## src/rtl/irq_controller.sv

```systemverilog
`default_nettype none
// ============================================================================
// Module   : irq_controller
// Brief    : Memory-mapped interrupt controller with edge/level sources,
//            enable mask, priority vector and registered active-low nIRQ.
// Revision : 1.0 - initial release
// ============================================================================
module irq_controller #(
  parameter int          NSRC      = 8,
  parameter logic [31:0] BASE_ADDR = 32'hFFFF_0000
) (
  input  logic            clk,
  input  logic            reset,
  input  logic [NSRC-1:0] src,
  input  logic [31:0]     memaddr,
  input  logic            memwrite,
  input  logic [3:0]      be,
  input  logic [31:0]     writedata,
  output logic            sel,
  output logic [31:0]     rdata,
  output logic            nIRQ
);

  localparam logic [7:0] c_OFF_PEND   = 8'h00;
  localparam logic [7:0] c_OFF_ENABLE = 8'h04;
  localparam logic [7:0] c_OFF_CLEAR  = 8'h08;
  localparam logic [7:0] c_OFF_ACTIVE = 8'h0C;
  localparam logic [7:0] c_OFF_VECTOR = 8'h10;
  localparam logic [7:0] c_OFF_SOFT   = 8'h14;
  localparam logic [7:0] c_OFF_TRIG   = 8'h18;

  logic [NSRC-1:0] r_sync1;
  logic [NSRC-1:0] r_sync2;
  logic [NSRC-1:0] r_sync3;
  logic [NSRC-1:0] r_pend;
  logic [NSRC-1:0] r_enable;
  logic [NSRC-1:0] r_trig;
  logic            r_nirq;

  logic [7:0]      w_off;
  logic            w_wr;
  logic [NSRC-1:0] w_set_hw;
  logic [NSRC-1:0] w_set_soft;
  logic [NSRC-1:0] w_clr;
  logic [NSRC-1:0] w_active;
  logic [4:0]      w_vec_idx;
  logic [31:0]     w_vector;
  logic            w_unused;

  function automatic logic [31:0] f_zext(input logic [NSRC-1:0] v);
    f_zext = '0;
    f_zext[NSRC-1:0] = v;
  endfunction

  assign sel      = (memaddr[31:8] == BASE_ADDR[31:8]);
  assign w_off    = memaddr[7:0];
  assign w_wr     = sel & memwrite & (be == 4'b1111);
  assign w_unused = ^writedata[31:NSRC];

  // r_sync2 is the synchronised line, r_sync3 its one-cycle-old copy
  assign w_set_hw   = (r_trig & r_sync2 & ~r_sync3) | (~r_trig & r_sync2);
  assign w_set_soft = (w_wr && (w_off == c_OFF_SOFT))  ? writedata[NSRC-1:0] : '0;
  assign w_clr      = (w_wr && (w_off == c_OFF_CLEAR)) ? writedata[NSRC-1:0] : '0;
  assign w_active   = r_pend & r_enable;

  // Scan downwards so the lowest-index active source is the last to win
  always_comb begin
    w_vec_idx = '0;
    for (int i = NSRC - 1; i >= 0; i--) begin
      if (w_active[i]) begin
        w_vec_idx = 5'(i);
      end
    end
  end

  assign w_vector = {|w_active, 26'd0, w_vec_idx};

  always_ff @(posedge clk or negedge reset) begin
    if (!reset) begin
      r_sync1  <= '0;
      r_sync2  <= '0;
      r_sync3  <= '0;
      r_pend   <= '0;
      r_enable <= '0;
      r_trig   <= '1;
      r_nirq   <= 1'b1;
    end else begin
      r_sync1 <= src;
      r_sync2 <= r_sync1;
      r_sync3 <= r_sync2;
      // Sets are OR-ed in after the clear so a coincident event is kept
      r_pend  <= (r_pend & ~w_clr) | w_set_hw | w_set_soft;
      r_nirq  <= ~|w_active;
      if (w_wr && (w_off == c_OFF_ENABLE)) begin
        r_enable <= writedata[NSRC-1:0];
      end
      if (w_wr && (w_off == c_OFF_TRIG)) begin
        r_trig <= writedata[NSRC-1:0];
      end
    end
  end

  always_comb begin
    rdata = '0;
    if (sel) begin
      case (w_off)
        c_OFF_PEND:   rdata = f_zext(r_pend);
        c_OFF_ENABLE: rdata = f_zext(r_enable);
        c_OFF_ACTIVE: rdata = f_zext(w_active);
        c_OFF_VECTOR: rdata = w_vector;
        c_OFF_TRIG:   rdata = f_zext(r_trig);
        default:      rdata = '0;
      endcase
    end
  end

  assign nIRQ = r_nirq;

endmodule
`default_nettype wire

```

## config.mk

```make
export PLATFORM = ihp-sg13g2
export DESIGN_NAME = irq_controller
export DESIGN_NICKNAME = d
export VERILOG_FILES = /design/src/rtl/irq_controller.sv
export SDC_FILE = /design/constraint.sdc
export NUM_CORES = 1
export LEC_CHECK = 0
export CAP_MARGIN = 0
export CORE_ASPECT_RATIO = 1.4
export CORE_MARGIN = 20
export CORE_UTILIZATION = 51
export DETAILED_ROUTE_END_ITERATION = 10
export DONT_BUFFER_PORTS = 1
export PLACE_DENSITY = 0.69
export SLEW_MARGIN = 20
export SYNTH_ARGS = -nofsm -noshare
export SYNTH_HDL_FRONTEND = slang
export SYNTH_SLANG_ARGS = --single-unit
```

## constraint.sdc

```tcl
create_clock -name clk -period 1.38 [get_ports clk]
set_clock_uncertainty 0.15 [all_clocks]
set_input_delay 0.069 -clock clk [delete_from_list [all_inputs] [get_ports clk]]
set_output_delay 0.069 -clock clk [all_outputs]
set_load 0.01 [all_outputs]
```

-- Word level (Yosys, flattened, before mapping)
Cells that the tools add are included.
W data, S select, Z words.
- output and inout port bits: 34
- bits in registers: 49
- input port bits: 79
- logic and storage cells: 47
- reduce and logical (&&, ||, !) cells: 7
- bitwise operators: 13
- muxes and demuxes: 12
- eq/ne operators: 8
- operator list (kind ; count):
    $pmux W32 S5 ; 1
    $and A8 B8 Y8 ; 5
    $mux W32 ; 1
    $mux W5 ; 6
    $eq A24 B24 Y1 const B ; 1
    $eq A8 B5 Y1 const B ; 3
    $not A8 Y8 ; 3
    $or A8 B8 Y8 ; 3
    $eq A8 B4 Y1 const B ; 2
    $mux W8 ; 2
    $eq A8 B3 Y1 const B ; 1
    $logic_not A8 Y1 ; 1
    $reduce_or A8 Y1 ; 1
    $mux W3 ; 2
    $eq A4 B4 Y1 const B ; 1
    $logic_and A1 B1 Y1 ; 4
    $and A1 B1 Y1 ; 2
    $logic_not A1 Y1 ; 1

-- Depth between registers and ports, before layout
Gate-level depths: netlist of the first run.
- depth in word-level cells: 11
- mapped depth: 8
- depth with buffers taken out: 5

-- Least setup slack after synthesis of the first run
Ideal clock, no wire load.
- kind: input to register
- start: input port memaddr[10]
- end: register r_enable[6]
- stages: 7
- data arrival time: 866 ps
- setup slack: 242 ps
- cells stage by stage: or4_1 nor4_2 nand4_1 buf_4 buf_8 nand2_1 o21ai_1
- word-level cells in the longest chain between the ends: 4
- RTL lines (what ; line ; RTL):
    start: declaration ; 15 ; input logic [31:0] memaddr,
    $eq A24 B24 Y1 ; 55 ; assign sel = (memaddr[31:8] == BASE_ADDR[31:8]);
    $and A1 B1 Y1 (2 in series) ; 57 ; assign w_wr = sel & memwrite & (be == 4'b1111);
    $logic_and A1 B1 Y1 ; 94 ; if (w_wr && (w_off == c_OFF_ENABLE)) begin
    end signal: assignment ; 95 ; r_enable <= writedata[NSRC-1:0];
    end: declaration ; 36 ; logic [NSRC-1:0] r_enable;
No other way between the ends.
A chain may end at the register's enable or synchronous reset.

-- Worst setup path in the final report of the first run
- start: register r_pend[1]
- end: output port rdata[1]
- word-level cells in the longest chain between the ends: 5
- RTL lines (what ; line ; RTL):
    start: declaration ; 35 ; logic [NSRC-1:0] r_pend;
    start signal: assignment ; 92 ; r_pend <= (r_pend & ~w_clr) | w_set_hw | w_set_soft;
    $and A8 B8 Y8 ; 64 ; assign w_active = r_pend & r_enable;
    $mux W5 (2 in series) ; 70 ; if (w_active[i]) begin
    $pmux W32 S5 (*) ; 106 ; case (w_off)
    $mux W32 (*) ; 105 ; if (sel) begin
    end: declaration ; 20 ; output logic [31:0] rdata,
Every way passes the cells marked *; elsewhere a longest branch is shown, timed or not.

==> out/summary.txt, run 1 <==
Die Area = 0.01748 mm^2
Hold Startpoint = memaddr[23]
Port Buffer Count = 0
Failing checks = max-fanout violations
Yosys top cell area share = 0.5583
Clock Latency Late Sink = 0.23 ns
Reg-to-reg critical path startpoint = r_pend[2]$_DFF_PN0_
# clock sinks = 49
Max VDD drop = 7.039 mV
Drt via density = 6.204
Root buf cell = buf_4
Worst Setup SP = r_pend[1]$_DFF_PN0_
Netlist cell types = 27
Drt pass-1 iters = 4
Fin. Hold Viols = 0
Clock slew at reported path FFs = 0.05 ns
R2R depth = 3
Post-DP HPWL = 6.069 mm
Tap Count = 0
Post-route ant nets = 0
Final Cycle Share = 0.9039
Setup_tns = 0 ns
Post-Syn Area = 0.004300 mm^2
Nets@finish = 363
Relative slew slack = 0.8865
CORE AREA = 0.008179 mm^2
Hold path endpoint = r_enable[4]$_DFFE_PN0P_
Drt wl/cell = 27.98 um
Largest net degree at the start of global routing = 50
Max Freq = 0.8017 GHz
Initial antenna violation count = 0
Tmin final = 1.247 ns
Register area share after synthesis = 0.5583
Final WL = 8.086 mm
Outcome = finished, violations left
Share of post-route cells with drive strength above 1 = 0.06574
Finished Core Util = 0.5843
Total number of vias = 1793
Final Wtd Congestion = 0.5999
GRT Total Usage = 0.06624
Main synth FF type = dfrbpq_1
First-pass GRT wire length = 12.38 mm
Final std cells w/o fill = 289
Setup violations, final = 0
Total CTS buffers = 9
Crit Path Max Fanout = 5
Vias in the first global route = 1825
RSZ-0062 raised after global routing = no
Post-Syn Instances = 254
Synth area leaders = dfrbpq_1, o21ai_1, buf_1, nand3_1, nand2_1
CTS tree = built
P per Cell Area = 536.1 mW/mm^2
Pleak = 233.8 nW
Initial Utilization = 0.5257
Crit end category = output pin
Most common cell in the netlist = dfrbpq_1
Sequential Area = 0.002400 mm^2
Crit start category = flop
Clock Path Buffers = 2
Critical path type = flop to output pin
Die Ht = 148.6 um
Placed insts = 255
Antenna Cells = 0
Synth Register Bits = 49
Max-Cap Viols = 0
Die X = 117.6 um
Worst Tran Pin Value = 0.2846 ns
Crit path DAT = 1.03 ns
Synth area leader = dfrbpq_1
R2R Path End = nIRQ$_DFF_PN1_
Global route overflow = 0
Commonest cells post-synth = dfrbpq_1, o21ai_1, buf_1
Placed Area = 0.004287 mm^2
Drt drc = 0
Required @ worst endpoint = 1.16 ns
Max Slew Vio Count = 0
Synth warn = 1
Synthesized area per cell = 16.93 um^2
Flop-to-flop setup slack = 0.56 ns
Hold Path Stages = 5
Fillers = 452
Area of the multi-input gates = 0.001475 mm^2
Area Overhead vs Synth = 11.14%
Max-fanout violation count = 1
CTS HTree Levels = 3
IO Count = 113
Design Area, Final = 0.004779 mm^2
Hold WC Path Type = primary input to flop
Rows = 28
1st-iter DRT viols = 84
==> placed cells by master, fill, tap and decap left out <==
| master | Yosys | routed |
|---|---|---|
| dfrbpq_1 | 49 | 49 |
| o21ai_1 | 33 | 33 |
| inv_1 | 21 | 28 |
| tielo | 1 | 23 |
| nand2_1 | 21 | 21 |
| nand3_1 | 18 | 18 |
| dlygate4sd3_1 | 0 | 17 |
| nor2_1 | 13 | 13 |
| buf_4 | 4 | 10 |
| nand4_1 | 9 | 9 |
| nand2b_1 | 8 | 8 |
| a221oi_1 | 8 | 8 |
| a21oi_1 | 8 | 8 |
| buf_1 | 26 | 7 |
| a22oi_1 | 6 | 6 |
| a21o_1 | 6 | 6 |
| and3_1 | 4 | 4 |
| and2_1 | 3 | 3 |
| nor4_2 | 3 | 3 |
| and4_1 | 3 | 3 |
| nor3_1 | 2 | 2 |
| buf_8 | 2 | 2 |
| buf_2 | 1 | 2 |
| or2_1 | 1 | 1 |
| or4_1 | 1 | 1 |
| nor3_2 | 1 | 1 |
| nor2b_1 | 1 | 1 |
| nor4_1 | 1 | 1 |
| buf_16 | 0 | 1 |
==> power by group <==
part | total, mW | switching [mW] | internal, mW
Sequential | 1.89 | 0.00538 | 1.89
Combinational | 0.0962 | 0.0549 | 0.0413
Clock | 0.571 | 0.315 | 0.256
Total | 2.56 | 0.376 | 2.19
==> kinds of logic after synthesis <==
kind of cell / count (synthesis) / share of synthesized area
buffers and inverters: 54 / 0.09705
AO/OA/AOI/OAI: 61 / 0.1464
flip-flops: 49 / 0.5583
AND/OR/NAND/NOR: 89 / 0.1966
other: 1 / 0.001688
==> area by class of cell <==
class,instances,area share
flip-flops and latches,49,0.5023
multi-input cells,150,0.3087
repair buffers,30,0.09491
tie cells,23,0.03493
clock buffers,9,0.02733
inverters,21,0.02392
clock inverters,7,0.007973
==> stage by stage <==
step | power [mW] | setup WS (ns) | hold slack (ns)
2_1_floorplan | 1.963 | 0.2420 | -0.04877
3_3_place_gp | 1.954 | 0.1099 | -0.04860
3_5_place_dp | 1.955 | 0.1005 | -0.04860
4_1_cts | 2.547 | 0.1065 | -0.2055
5_1_grt | 2.639 | 0.01812 | 0.006684
6_report | 2.562 | 0.1326 | 0.01305
==> per-layer routing <==
metal   share of wire  routed length [um]  up-vias  global-route usage
Metal1              -                   -      946                   -
Metal2           0.47                3838      811              0.1644
Metal3           0.49                3974       36              0.1080
Metal4          0.034                 273        0                   0
Metal5              0                   0        -                   0
==> worst max-delay path by stage <==
stage | to
after floorplan | r_enable[6]$_DFFE_PN0P_
after global placement | r_enable[7]$_DFFE_PN0P_
after detailed placement | r_trig[2]$_DFFE_PN1P_
after CTS | rdata[2]
after global routing | rdata[2]
final | rdata[1]
==> state kept, by name, summed over array words and instances, names as in the netlist <==
signal / flops
r_enable: 8
r_sync1: 8
r_sync2: 8
r_sync3: 8
r_trig: 8
nIRQ: 1
r_pend: 8
==> worst max-delay path: stages, from the launching register on <==
cell and delay [ns]:
dfrbpq_1 0.22, a22oi_1 0.13, nand4_1 0.13, a21oi_1 0.10, a221oi_1 0.06, a21oi_1 0.16
==> timing repair <==
item | in CTS | in global routing
resized for setup | 0 | 0
hold buffers | 16 | 2
setup buffers | 0 | 0
endpoints found under the hold margin | 81 | 49
Note: power is estimated with default switching activity, not from simulation.
==> run 2: changes to the inputs <==
==> constraint.sdc (replaced) <==
create_clock -name clk -period 1.38 [get_ports clk]
set_clock_uncertainty 0.15 [all_clocks]
set_input_delay 0.207 -clock clk [delete_from_list [all_inputs] [get_ports clk]]
set_output_delay 0.207 -clock clk [all_outputs]
set_load 0.01 [all_outputs]
==> run 2 against run 1 <==
Effect of this change: the flow finishes with violations (max-fanout violations, negative setup slack); final cell count increased by 13%; design area increased by 9.7%; sequential share of layout area decreased by 4.1 points; hold slack improved by 0.031 ns; highest routed layer unchanged; critical path type unchanged; global-route usage increased by 0.15 points; sequential power about the same; register-to-register slack got worse by 0.56 ns; count of clock-buffer cells in the layout unchanged; critical endpoint is now rdata[2]; first-iteration DRC count increased by 36%.
==> out/summary.txt, run 2 (synthesized netlist as in run 1, its figures left out) <==
Combinational power share = 0.038
Port Buffer Count = 0
Finished Core Util = 0.6411
Crit end category = output pin
# clock sinks = 49
First-pass GRT wire length = 12.79 mm
IO Count = 113
Root buf cell = buf_4
Crit Path Max Fanout = 5
Crit start category = flop
Clock Path Buffers = 2
Share of post-route cells with drive strength above 1 = 0.1865
CTS tree = built
Largest net degree at the start of global routing = 50
Required @ worst endpoint = 1.02 ns
Drt wl/cell = 26.67 um
Die X = 117.6 um
P per Cell Area = 487.3 mW/mm^2
Vias in the first global route = 1943
Tmin final = 1.407 ns
RSZ-0062 raised after global routing = yes
Pleak = 217.3 nW
Drt pass-1 iters = 4
Hold slack = 0.04442 ns
Total number of vias = 2007
Final Wtd Congestion = 0.6013
Relative slew slack = 0.9066
Worst Tran Pin Value = 0.2341 ns
Drt drc = 0
Max Slew Vio Count = 0
Drt via density = 6.138
Outcome = finished, violations left
Rows = 28
Post-route ant nets = 0
Setup violations, final = 1
Max VDD drop = 3.169 mV
CTS HTree Levels = 3
Clock slew at reported path FFs = 0.05 ns
Post-DP HPWL = 6.308 mm
Final Cycle Share = 1.019
Tap Count = 0
Sw Ratio = 0.1430
Initial antenna violation count = 0
CORE AREA = 0.008179 mm^2
Nets@finish = 401
Design Area, Final = 0.005244 mm^2
Max-Cap Viols = 0
Crit path DAT = 1.05 ns
Total CTS buffers = 9
Fin. Hold Viols = 0
Net Sw Power = 0.3655 mW
Final WL = 8.722 mm
Failing checks = max-fanout violations, negative setup slack
Max-fanout violation count = 1
Hold WC Path Type = flop to flop
Initial Utilization = 0.5257
Global route overflow = 0
Register share of total power = 0.743
Max Freq = 0.7109 GHz
1st-iter DRT viols = 114
Die Ht = 148.6 um
Placed Area = 0.004436 mm^2
Pint = 2.190 mW
Most common cell after layout, fill and taps aside = dfrbpq_1
Commonest non-fill, non-tap cells in the layout = dfrbpq_1, o21ai_1, buf_1, inv_1, tielo
R2R depth = 14
GRT Total Usage = 0.06778
Clk pwr share = 0.219
Setup_tns = -0.02676 ns
Die Area = 0.01748 mm^2
Critical path type = flop to output pin
Hold Path Stages = 0
Antenna Cells = 0
Clock Latency Late Sink = 0.23 ns
Area Overhead vs Synth = 21.94%
Fin worst setup slack = -0.02676 ns
-- run 2: cell types whose count changed in the layout (fill, tap and decap cells not counted), sizes merged --
| cell | change |
|---|---|
| buf | +39 |
| dlygate4sd3 | -1 |
-- run 2: what timing repair did --
item / CTS / global route
gates resized for setup: 5 / 31
gates cloned: 0 / 0
setup buffers: 0 / 27
pin swaps: 2 / 14
setup endpoints to repair: 8 / 9
hold buffers: 16 / 1
endpoints found under the hold margin: 81 / 49
-- run 2: layer usage --
layer	wire [um]	track usage	part of all wire	up-vias
Metal4	342	0	0.039	0
Metal1	-	-	-	1024
Metal3	4065	0.1105	0.47	57
Metal5	0	0	0	-
Metal2	4314	0.1683	0.49	926
-- run 2: critical path: stages (launching register included) --
cell and delay, ns:
dfrbpq_2 0.21, a22oi_1 0.15, nand2_1 0.13, nor3_2 0.13, a221oi_1 0.08, a21oi_2 0.12
-- run 2: power groups by stage --
stage	clock, mW	combinational, mW	sequential (mW)
finish	0.561	0.0973	1.90
global route	0.636	0.109	1.90
CTS	0.583	0.0694	1.89
detailed placement	0	0.0380	1.92
global placement	0	0.0371	1.92
floorplan	0	0.0450	1.92
-- run 2: stage by stage --
stage | std cells | power (mW) | worst slack [ns]
2_1_floorplan | 276 | 1.963 | 0.04632
4_1_cts | 300 | 2.548 | -0.02911
3_5_place_dp | 268 | 1.957 | -0.06869
3_3_place_gp | 268 | 1.955 | -0.05337
5_1_grt | 327 | 2.640 | -0.08862
6_report | 327 | 2.555 | -0.02676
-- run 2: layout make-up --
class / instances / area (um^2)
fillers: 401 / 2936
flip-flops and latches: 49 / 2420
multi-input cells: 150 / 1551
repair buffers: 68 / 820.1
tie cells: 23 / 166.9
clock buffers: 9 / 130.6
inverters: 21 / 116.1
clock inverters: 7 / 38.10
-- run 2: worst paths after layout --
kind                                         start                    end  slack (ns)
max                        r_enable[3]$_DFFE_PN0P_               rdata[2]       -0.03
min                           r_sync1[6]$_DFF_PN0_   r_sync2[6]$_DFF_PN0_        0.04
max reg2reg                    r_pend[6]$_DFF_PN0_    r_pend[6]$_DFF_PN0_           0
min reg2reg                   r_sync1[6]$_DFF_PN0_   r_sync2[6]$_DFF_PN0_        0.04
max in group asynchronous                    reset  r_trig[0]$_DFFE_PN1P_        0.99
min in group asynchronous                    reset  r_trig[7]$_DFFE_PN1P_        0.05
